[config.mk]
export PLATFORM = asap7
export DESIGN_NAME = prog_ctr_ras
export DESIGN_NICKNAME = d
export VERILOG_FILES = /design/src/rtl/prog_ctr_ras.sv
export SDC_FILE = /design/constraint.sdc
export NUM_CORES = 1
export LEC_CHECK = 0
export BUFFER_PORTS_ARGS = -buffer_cell BUFx3_ASAP7_75t_R
export CAP_MARGIN = 20
export CORE_ASPECT_RATIO = 1.4
export CORE_MARGIN = 1.5
export CORE_UTILIZATION = 45
export CORNER = TC
export CTS_BUF_LIST = BUFx4_ASAP7_75t_R BUFx8_ASAP7_75t_R
export DETAILED_ROUTE_END_ITERATION = 6
export PLACE_DENSITY = 0.68
export SLEW_MARGIN = 30
export SYNTH_ARGS = -nofsm -noshare
export SYNTH_HDL_FRONTEND = slang
export SYNTH_SLANG_ARGS = --single-unit
[constraint.sdc]
# times in ps, capacitances in fF
create_clock -name Clk -period 440 [get_ports Clk]
set_clock_uncertainty 5 [all_clocks]
set_input_delay 44 -clock Clk [delete_from_list [all_inputs] [get_ports Clk]]
set_output_delay 44 -clock Clk [all_outputs]
set_load 0.5 [all_outputs]
[src/rtl/prog_ctr_ras.sv]
// Program counter / fetch sequencer with branch conditions and an optional return-address stack.
// Latency: 1 cycle; an op presented in cycle n is visible on ProgCtr after that posedge.
// Backpressure: Start or Stall hold all state; there is no handshake.
// Optional feature macro: PC_RAS_EN (CALL/RET use the stack; undefined -> CALL=JMP, RET=INC).
module prog_ctr_ras #(
  parameter int PC_W      = 10,
  parameter int RAS_DEPTH = 4,
  parameter int RESET_PC  = 0
) (
  input  logic                           Clk,
  input  logic                           Reset,
  input  logic                           Start,
  input  logic                           Stall,
  input  logic [2:0]                     BrOp,
  input  logic [1:0]                     AluFlag,
  input  logic [PC_W-1:0]                Target,
  output logic [PC_W-1:0]                ProgCtr,
  output logic [$clog2(RAS_DEPTH+1)-1:0] RasDepth,
  output logic                           RasErr
);

  localparam int DW = $clog2(RAS_DEPTH+1);

  logic [PC_W-1:0] pc_inc;
  logic [PC_W-1:0] pc_rel;
  logic [PC_W-1:0] pc_nxt;
  logic            flag_z;
  logic            flag_n;

  assign pc_inc = ProgCtr + 1'b1;
  assign pc_rel = ProgCtr + Target;
  assign flag_z = AluFlag[1];
  assign flag_n = AluFlag[0];

`ifdef PC_RAS_EN
  localparam int PW = $clog2(RAS_DEPTH);

  logic [PC_W-1:0] ras_mem [RAS_DEPTH];
  logic [PW-1:0]   wr_ptr;
  logic [PW-1:0]   rd_ptr;
  logic            ras_push;
  logic            ras_pop;
  logic            ras_under;
  logic            ras_full;

  // Pointer arithmetic that wraps at RAS_DEPTH, so non-power-of-two depths work.
  function automatic logic [PW-1:0] ptr_inc(input logic [PW-1:0] p);
    return (p == PW'(RAS_DEPTH-1)) ? '0 : p + 1'b1;
  endfunction

  function automatic logic [PW-1:0] ptr_dec(input logic [PW-1:0] p);
    return (p == '0) ? PW'(RAS_DEPTH-1) : p - 1'b1;
  endfunction

  assign rd_ptr   = ptr_dec(wr_ptr);
  assign ras_full = (RasDepth == DW'(RAS_DEPTH));
`endif

  // Next-PC selection and stack push/pop requests from the flow opcode.
  always_comb begin
    pc_nxt = pc_inc;
`ifdef PC_RAS_EN
    ras_push  = 1'b0;
    ras_pop   = 1'b0;
    ras_under = 1'b0;
`endif
    case (BrOp)
      3'b000: pc_nxt = pc_inc;
      3'b001: pc_nxt = Target;
      3'b010: pc_nxt = !flag_z            ? pc_rel : pc_inc;
      3'b011: pc_nxt = flag_n             ? pc_rel : pc_inc;
      3'b100: pc_nxt = (!flag_z && !flag_n) ? pc_rel : pc_inc;
      3'b101: pc_nxt = flag_z             ? pc_rel : pc_inc;
`ifdef PC_RAS_EN
      3'b110: begin
        pc_nxt   = Target;
        ras_push = 1'b1;
      end
      default: begin
        if (RasDepth != '0) begin
          pc_nxt  = ras_mem[rd_ptr];
          ras_pop = 1'b1;
        end else begin
          pc_nxt    = pc_inc;
          ras_under = 1'b1;
        end
      end
`else
      3'b110:  pc_nxt = Target;
      default: pc_nxt = pc_inc;
`endif
    endcase
  end

  // PC register: Reset beats Start beats Stall beats the opcode.
  always_ff @(posedge Clk) begin
    if (Reset)
      ProgCtr <= PC_W'(RESET_PC);
    else if (!Start && !Stall)
      ProgCtr <= pc_nxt;
  end

`ifdef PC_RAS_EN
  // Stack pointer, depth and sticky error; a full push overwrites the oldest slot.
  always_ff @(posedge Clk) begin
    if (Reset) begin
      wr_ptr   <= '0;
      RasDepth <= '0;
      RasErr   <= 1'b0;
    end else if (Start) begin
      RasErr <= 1'b0;
    end else if (!Stall) begin
      if (ras_push) begin
        wr_ptr <= ptr_inc(wr_ptr);
        if (ras_full)
          RasErr <= 1'b1;
        else
          RasDepth <= RasDepth + 1'b1;
      end else if (ras_pop) begin
        wr_ptr   <= rd_ptr;
        RasDepth <= RasDepth - 1'b1;
      end else if (ras_under) begin
        RasErr <= 1'b1;
      end
    end
  end

  // Return-address storage; contents need no reset since depth gates every read.
  always_ff @(posedge Clk) begin
    if (!Reset && !Start && !Stall && ras_push)
      ras_mem[wr_ptr] <= pc_inc;
  end
`else
  assign RasDepth = '0;
  assign RasErr   = 1'b0;
`endif

endmodule

**Yosys cells after proc, flatten, opt, wreduce, memory -nomap -nowiden**

Cells that the tools add are included.

- Register bits after elaboration: 10
- Bits of input ports: 19
- Output and inout bits: 14
- Logic and storage cells: 21

- Add/sub/neg operators: 2
- Equality and inequality tests: 6
- Muxes and demuxes: 5
- Reductions and logical operators: 7

Operators by type and width:

| cell | count |
|---|---|
| 10-bit one-hot mux with 5 select lines | 1 |
| 10-bit two-way mux | 4 |
| 10-bit by 1-bit adder with 10-bit output (second input constant) | 1 |
| 10-bit adder | 1 |
| 3-bit equality test (second input constant) | 3 |
| 3-bit by 2-bit equality test with 1-bit output (second input constant) | 2 |
| 1-bit logical NOT | 4 |
| 3-bit by 1-bit equality test with 1-bit output (second input constant) | 1 |
| 1-bit logical AND | 2 |
| 2-bit OR reduction | 1 |

**Longest topological paths before layout**

Gate-level depths: netlist (run 1).

- Depth in word-level cells: 4
- Gate-level depth with buffers: 11

**Worst setup path after synthesis (run 1)**

OpenSTA, ideal clock, no wires.

- Kind: register -> register
- From: reg ProgCtr[1]
- To: reg ProgCtr[9]
- Library setup time: 6.3 ps
- Arrival time: 328.9 ps
- Data required time: 428.7 ps
- Path slack: 99.8 ps
- Stages on the path, launching flop included: 8
- Period minus slack after synthesis: 340.2 ps
- Path through: DFFHQNx1 -> OR5x1 -> OR3x1 -> OR3x1 -> XNOR2x1 -> AO221x1 -> OR5x1 -> AO32x1

- Cells in the longest elaborated chain, start to end: 3
- Elaborated cells between the ends (all ways): 7

RTL lines:

| what | RTL line | RTL |
|---|---|---|
| from (decl) | 17 | `output logic [PC_W-1:0] ProgCtr,` |
| from (signal assigned) | 98 | `ProgCtr <= PC_W'(RESET_PC);` |
| from (signal assigned) | 100 | `ProgCtr <= pc_nxt;` |
| 10-bit adder or 10-bit by 1-bit adder with 10-bit output (tied branches) | 31, 30 |  |
| 10-bit two-way mux, on equally long branches | - |  |
| 10-bit one-hot mux with 5 select lines (*) | 67 | `case (BrOp)` |

Mark *: on every way between the ends. The rest lies on a longest branch, timed or not.
A chain may end at the register's enable or synchronous reset.

**Final worst setup path (run 1)**

- From: reg ProgCtr[0]
- To: reg ProgCtr[6]

Same word-level chain as after synthesis.

==> impl_metrics.tcl, run 1 <==
set metrics [dict create \
    crit_path_end_kind "flop" \
    synth_compound_area_frac 0.4033 \
    synth_area_leaders "DFFHQNx1, XNOR2x2, AO21x1" \
    drt-vias-per-instance 6.639 \
    largestRegisters "ProgCtr: 10 flops" \
    synth_comb_area_leader "compound AO/OA/AOI/OAI gates" \
    layout_commonest_cell "BUFx3" \
    overflow 0 \
    port_buffers 28 \
    worstMarginPinSlew_ps 99.85 \
    hold_class "input pin to flop" \
    grt_pass1_vias 1840 \
    synthAdderAreaFrac 0.03920 \
    die_y_um 11.26 \
    critical_path_arrival_ps 411 \
    dpl.hpwl_um 391.3 \
    diodes 0 \
    final_area_um2 25.73 \
    gp_congestion 0.5203 \
    avgSynthCellArea_um2 0.1108 \
    hold_violations 0 \
    path_max_fanout 7 \
    worstHoldStart "Reset" \
    cts_buffer_depth 2 \
    htreeDepth 1 \
    clk_latency_ps 49 \
    ant_nets 0 \
    drcViolationCount 0 \
    required_ps 479 \
    cpMostUsedCell "INVx1" \
    rsz0062_at_grt "no" \
    crit_path_cell_trace "INVx1, AND2x2, FAx1, INVx1, MAJx2, AO221x1, NAND2x1, XNOR2x2, AO21x1, OA211x2" \
    drt_iter0_markers 37 \
    cts_setup_buffers 0 \
    ioPinCount 33 \
    layout_common_cells "BUFx3, INVx1, AO21x1" \
    outcome "finished, final reports clean" \
    yosysWarnings 1 \
    synth_cell_types 32 \
    holdBufCountCts 0 \
    clock-sinks 10 \
    first_pass_iters 4 \
    power_density_nw_per_um2 4400 \
    cp_slowest_stage_delay_ps 78 \
    grt_max_degree 14 \
    cts_tree "done" \
    synth_top_cell_by_area "DFFHQNx1" \
    max_freq_mhz 2688 \
    drt_wl_total_um 485 \
    row_count 30 \
    slew_violations 0 \
    area_growth_pct 17.28 \
    wl_per_cell_um 1.732 \
    fin_nets 241 \
    grt_pass1_wl_um 803 \
    largest_register_ffs 10 \
    start_util 0.4602 \
    vias 1859 \
    cts_resized 0 \
    dieArea_um2 100.2 \
    ir_drop_mv 2.391 \
    fin_crit_ps 372.0 \
    cts_root_buf "BUFx4" \
    synth_flop_cell "DFFHQNx1" \
    die_x_um 8.901 \
    numCtsBuffers 3 \
    slew_headroom 0.6880 \
    cellLeakagePower_uw 0.02171 \
    finalSetupViolCount 0 \
    largest-register "ProgCtr" \
    yosys.area_share.xor_xnor 0.1176 \
    synth_seq_cells 10 \
    slowest_stage "DFFHQNx1" \
    synth-simple-area-share 0.2106 \
    synthArstFlopShare 0 \
    period_share 0.8454 \
    ys_seq_area_frac 0.1329 \
    yosysTopAreaCellShare 0.1329 \
    tns_ps 0 \
    synthesis.area_um2 21.94 \
    maxCapViolCount 0 \
    place_area_um2 25.25 \
    core_um2 47.68 \
    cp-start-kind "flop" \
    clk_pin_slew_ps 17 \
    drive_gt1_frac 0.4136 \
    crit_start "ProgCtr[0]" \
    synthCells 198 \
    worstSetupPathType "flop to flop" \
    rr_startpoint "ProgCtr[0]" \
    holdWs_ps 2.766 \
    grt_use_total 0.06237 \
]
[logic make-up (layout without fill, tap and decap cells)]
| logic type | Yosys count | in the layout |
|---|---|---|
| xor gates and xnor gates | 16 | 16 |
| DFF | 10 | 10 |
| and+or+nand+nor | 51 | 51 |
| adders and majority gates | 6 | 6 |
| other | 1 | 4 |
| AOI/OAI and AO/OA | 77 | 77 |
| buffers and inverters | 37 | 56 |
[Yosys cell counts (6+ instances only)]
cell type  count
AND2x2         7
AND3x1         9
AO21x1        21
AO221x1        6
BUFx2         12
DFFHQNx1      10
INVx1         24
NAND2x1        9
NOR2x1         7
OA211x2        7
OA21x2        16
OR3x1          8
XNOR2x2       13
[through the flow]
stage	setup slack, ps	util	total power (uW)	instances
6_report	68.02	0.5398	113.2	280
4_1_cts	69.95	0.5398	113.5	280
5_1_grt	57.86	0.5398	117.5	280
2_1_floorplan	99.81	-	72.91	201
3_3_place_gp	77.96	0.5297	83.24	276
3_5_place_dp	73.58	0.5297	83.26	276
[metal layers]
layer	vias to the layer above	GRT usage	wire length, um
M1	753	-	-
M2	1009	0.1208	176
M3	75	0.1408	258
M4	22	0.01035	26
M5	0	0.02738	24
M6	0	0	0
M7	-	0	0
[area by class of cell]
| class | count | area (um^2) |
|---|---|---|
| Fill cell | 269 | 21.94 |
| Multi-Input combinational cell | 150 | 16.91 |
| Sequential cell | 10 | 2.916 |
| Timing Repair Buffer | 28 | 2.449 |
| Tap cell | 60 | 1.750 |
| Inverter | 24 | 1.050 |
| Clock buffer | 4 | 0.4811 |
| Tie cell | 4 | 0.1750 |
[critical path, delay by kind of cell, from the launching register on]
kind / cells / cell delay (ps)
xor+xnor: 1 / 37
fa+ha+maj: 2 / 62
compound gates: 3 / 84
buf+inv: 2 / 48
flops: 1 / 78
simple gates: 2 / 50
[where the power goes]
part / switching [uW] / internal (uW)
clock network: 10.9 / 19.8
logic: 23.5 / 26.7
registers: 2.91 / 29.4
total: 37.3 / 75.9
[worst paths after layout]
| check | end | cells past startpoint | slack (ps) |
|---|---|---|---|
| worst max-delay path | ProgCtr[6] | 10 | 68 |
| worst min-delay path | ProgCtr[2] | 2 | 3 |
| worst max register to register | ProgCtr[6] | 10 | 68 |
| worst min register to register | ProgCtr[2] | 2 | 82 |
No activity file was read; power rests on OpenSTA's default activity.
==> inputs of run 2 (changes only) <==
Clock period 440 ps to 350 ps, I/O delays scaled along.
==> impl_metrics.tcl, run 2 (same netlist as run 1, synthesis figures left out) <==
set metrics [dict create \
    gp_congestion 0.5218 \
    fin_nets 248 \
    wl_per_cell_um 1.773 \
    dpl.hpwl_um 408.3 \
    m3_usage 0.1408 \
    use_m2 0.1214 \
    numCtsBuffers 3 \
    rsz0062_at_grt "no" \
    cts_buffer_depth 2 \
    die_x_um 8.901 \
    grt_use_total 0.06347 \
    critical_path_arrival_ps 381 \
    clk_pin_slew_ps 16 \
    vias 1893 \
    top_usage_layer "M3" \
    largestRegisters "ProgCtr: 10 flops" \
    finalSetupViolCount 0 \
    drcViolationCount 0 \
    diodes 0 \
    fill_cells 297 \
    grt_use_m4 0.01159 \
    p_seq_frac 0.302 \
    overflow 0 \
    holdWs_ps 10.17 \
    internal_power_uw 87.09 \
    drt-vias-per-instance 6.619 \
    power_density_nw_per_um2 5070 \
    power.share.switching 0.3431 \
    worstSetupPathType "flop to flop" \
    final_util 0.5486 \
    drt_wl_total_um 507 \
    maxCapViolCount 0 \
    hold_class "input pin to flop" \
    cts_root_buf "BUFx4" \
    clk_latency_ps 48 \
    ant_nets 0 \
    dieArea_um2 100.2 \
    period_share 0.9811 \
    tns_ps 0 \
    htreeDepth 1 \
    layout_common_cells "BUFx3, INVx1, AO21x1" \
    slowest_stage "DFFHQNx1" \
    max_freq_mhz 2912 \
    outcome "finished, final reports clean" \
    port_buffers 28 \
    cp_slowest_stage_delay_ps 67 \
    clock-sinks 10 \
    ff2ff_path_depth 10 \
    cpMostUsedCell "INVx1" \
    combPwrFrac 0.493 \
    path_max_fanout 5 \
    cellLeakagePower_uw 0.02265 \
    largest-register "ProgCtr" \
    area_growth_pct 19.20 \
    largest_register_ffs 10 \
    hold_depth 3 \
    hold_violations 0 \
    drt_iter0_markers 37 \
    fin_crit_ps 343.4 \
    drive_gt1_frac 0.4292 \
    grt_pass1_wl_um 812 \
    core_um2 47.68 \
    first_pass_iters 4 \
    required_ps 388 \
    grt_max_degree 14 \
    power.switching_uw 45.49 \
    crit_path_end_kind "flop" \
    cts_tree "done" \
    grt_pass1_vias 1803 \
    start_util 0.4602 \
    r2r_slack_ps 7 \
    row_count 30 \
    die_y_um 11.26 \
    layout_commonest_cell "BUFx3" \
    worstMarginPinSlew_ps 99.89 \
    cp-start-kind "flop" \
    p_clk_frac 0.205 \
    ioPinCount 33 \
    slew_violations 0 \
    slew_headroom 0.6878 \
    ir_drop_mv 2.375 \
    crit_path_cell_trace "INVx1, AND2x2, FAx1, INVx1, MAJx2, AO221x1, NAND2x1, XNOR2x2, AO21x1, OA211x2" \
    p_total_uw 132.6 \
    cts_resized 0 \
]
-- run 2: changes by cell type in the layout (fill, tap and decap cells not counted) --
cell,delta
BUFx8,-1
BUFx3,+6
BUFx2,+1
-- run 2: timing repair --
item,CTS,global route
setup endpoints to repair,0,0
hold endpoints to repair,2,0
setup buffers,0,0
hold buffers,1,0
-- run 2: per-layer routing --
layer / share of wire / vias to the layer above / wire length, um
M3: 0.53 / 100 / 269
M7: 0 / - / 0
M5: 0.053 / 0 / 27
M6: 0 / 0 / 0
M4: 0.063 / 22 / 32
M1: - / 766 / -
M2: 0.35 / 1005 / 178
-- run 2: worst max-delay path: cells and delay by family, from the launching register on --
kind,cells,cell delay [ps]
flops,1,67
xor+xnor,1,38
compound gates,3,84
buf+inv,2,36
fa+ha+maj,2,62
simple gates,2,45
-- run 2: final timing paths --
path | startpoint | end
setup / recovery | ProgCtr[0] | ProgCtr[6]
hold / removal | Reset | ProgCtr[2]
hold reg to reg | ProgCtr[9] | ProgCtr[9]
setup reg to reg | ProgCtr[0] | ProgCtr[6]
-- run 2: through the flow --
| step | worst slack [ps] | instances | cell area [um^2] |
|---|---|---|---|
| CTS | 8.915 | 286 | 26.16 |
| floorplan | 9.808 | 201 | 22.07 |
| global placement | 17.83 | 282 | 25.78 |
| detailed placement | 11.45 | 282 | 25.78 |
| global route | 0.6204 | 286 | 26.16 |
| finish | 6.610 | 286 | 26.16 |
-- run 2: power groups by stage --
stage               sequential (uW)  combinational (uW)  clock (uW)
floorplan                      40.4                51.2           0
global placement               41.1                64.8           0
detailed placement             41.1                65.0           0
CTS                            40.1                65.2        27.7
global route                   40.3                68.2        29.3
finish                         40.1                65.3        27.2
-- run 2: cell type report --
type | count | area [um^2] | area share
clock buffers | 3 | 0.3062 | 0.01171
inverters | 24 | 1.050 | 0.04013
multi-input cells | 150 | 16.91 | 0.6466
flip-flops and latches | 10 | 2.916 | 0.1115
well taps | 60 | 1.750 | 0.06689
tie cells | 4 | 0.1750 | 0.006689
repair buffers | 35 | 3.047 | 0.1165
==> inputs of run 3 (changes only) <==
Settings changed: ABC_AREA set to 1, TNS_END_PERCENT set to 20.
==> impl_metrics.tcl, run 3 <==
set metrics [dict create \
    outcome "finished, final reports clean" \
    fin_nets 272 \
    hold_depth 2 \
    synthAdderAreaFrac 0.01339 \
    required_ps 381 \
    rsz0062_at_grt "no" \
    ioPinCount 33 \
    start_util 0.4628 \
    fin_crit_ps 290.5 \
    largestRegisters "ProgCtr: 10 flops" \
    m3_usage 0.1197 \
    layout_common_cells "BUFx3, AO21x1, NOR2x1" \
    gp_congestion 0.5193 \
    cts_tree "done" \
    synthesis.area_um2 25.05 \
    drive_gt1_frac 0.3280 \
    crit_path_end_kind "flop" \
    finalSetupViolCount 0 \
    period_share 0.8300 \
    diodes 0 \
    synth_flop_cell "DFFHQNx1" \
    fill_cells 318 \
    overflow 0 \
    clock-sinks 10 \
    drt_iter0_markers 5 \
    core_um2 54.12 \
    synthCells 228 \
    yosysMostFrequentCell "AO21x1" \
    worstSetupPathType "flop to flop" \
    drcViolationCount 0 \
    cp-start-kind "flop" \
    port_buffers 28 \
    critical_path_arrival_ps 321 \
    avgSynthCellArea_um2 0.1099 \
    largest_register_ffs 10 \
    area_growth_pct 14.15 \
    power_density_nw_per_um2 5184 \
    synth-simple-area-share 0.2870 \
    die_x_um 9.305 \
    cts_setup_buffers 0 \
    wl_per_cell_um 1.478 \
    cts_resized 0 \
    ir_drop_mv 1.057 \
    slew_headroom 0.5852 \
    grt_pass1_vias 1748 \
    yosys.area_share.xor_xnor 0.1286 \
    path_max_fanout 4 \
    max_freq_mhz 3442 \
    cellLeakagePower_uw 0.02273 \
    hold_violations 0 \
    dpl.hpwl_um 400.2 \
    synth_seq_cells 10 \
    dieArea_um2 110.1 \
    use_m2 0.1058 \
    maxCapViolCount 0 \
    synth_comb_area_leader "compound AO/OA/AOI/OAI gates" \
    tns_ps 0 \
    yosysWarnings 1 \
    grt_pass1_wl_um 774 \
    htreeDepth 1 \
    top_usage_layer "M3" \
    die_y_um 11.83 \
    ff2ff_path_depth 10 \
    layout_commonest_cell "BUFx3" \
    grt_use_total 0.05450 \
    cts_buffer_depth 2 \
    synth_area_leaders "DFFHQNx1, AO21x1, NOR2x1" \
    holdBufCountCts 0 \
    grt_use_m4 0.01434 \
    synth_top_cell_by_area "DFFHQNx1" \
    synth_cell_types 37 \
    clk_pin_slew_ps 16 \
    largest-register "ProgCtr" \
    drt_wl_total_um 464 \
    synth_compound_area_frac 0.3277 \
    final_util 0.5283 \
    ys_seq_area_frac 0.1164 \
    yosysTopAreaCellShare 0.1164 \
    worstMarginPinSlew_ps 132.8 \
    hold_class "input pin to flop" \
    clk_latency_ps 48 \
    first_pass_iters 2 \
    slew_violations 0 \
    cts_root_buf "BUFx4" \
    ys_top_cells_by_count "AO21x1, NOR2x1, INVx1" \
    synthArstFlopShare 0 \
    grt_max_degree 17 \
    drt-vias-per-instance 5.745 \
    numCtsBuffers 3 \
    vias 1804 \
    ant_nets 0 \
    row_count 32 \
]
run 3: changes by cell type after synthesis, moves of 10 or more:
cell     delta
AOI21x1    +14
NAND2x1    +14
NOR2x1     +19
OA21x2     -12
OAI21x1    +11
XOR2x2     +10
run 3: per-layer routing:
layer / vias up / wire [um]
M7: - / 0
M6: 0 / 0
M5: 0 / 23
M4: 16 / 30
M3: 57 / 238
M2: 965 / 172
M1: 766 / -
run 3: cell type report:
type,count,area [um^2],share of cell area
Clock buffer,3,0.3062,0.01071
Multi-Input combinational cell,168,18.95,0.6629
Sequential cell,10,2.916,0.1020
Tie cell,4,0.1750,0.006119
Tap cell,64,1.866,0.06527
Inverter,35,1.750,0.06119
Timing Repair Buffer,30,2.624,0.09179
run 3: path summary, 6_finish.rpt:
| kind | slack, ps | endpoint | from |
|---|---|---|---|
| worst max-delay path | 60 | ProgCtr[6] | ProgCtr[0] |
| worst min-delay path | 4 | ProgCtr[9] | Reset |
| worst max register to register | 60 | ProgCtr[6] | ProgCtr[0] |
| worst min register to register | 71 | ProgCtr[8] | ProgCtr[8] |
run 3: cells by family after synthesis:
kind of cell,Yosys count
AO/OA/AOI/OAI,75
XOR/XNOR,20
adder cells (fa/ha/maj),2
buffers and inverters,49
flip-flops,10
other,1
AND/OR/NAND/NOR,71
run 3: where the power goes:
group | switching [uW] | internal (uW) | leakage (uW) | total [uW]
registers | 4.31 | 37.0 | 0.00225 | 41.3
logic | 42.9 | 36.2 | 0.0201 | 79.1
clock network | 12.3 | 15.4 | 0.000358 | 27.8
run 3: worst max-delay path, cell delays in order, from the launching register on:
cell,delay [ps]
DFFHQNx1,72
INVx3,13
NAND2x1,19
INVx1,15
FAx1,35
NOR2x1,25
OAI22x1,30
OAI21x1,20
AOI21x1,17
OAI21x1,15
AOI21x1,12
run 3: metrics by stage:
stage | setup slack, ps | instance area (um^2) | std cells | hold WS [ps] | total power (uW)
after floorplan | 70.25 | 25.18 | 231 | 41.06 | 109.2
after global routing | 43.57 | 28.59 | 314 | 5.035 | 154.2
after CTS | 57.25 | 28.59 | 314 | 4.321 | 149.4
after global placement | 54.37 | 28.29 | 311 | 56.03 | 121.8
after detailed placement | 52.36 | 28.29 | 311 | 56.74 | 122.0
final | 59.51 | 28.59 | 314 | 4.031 | 148.2
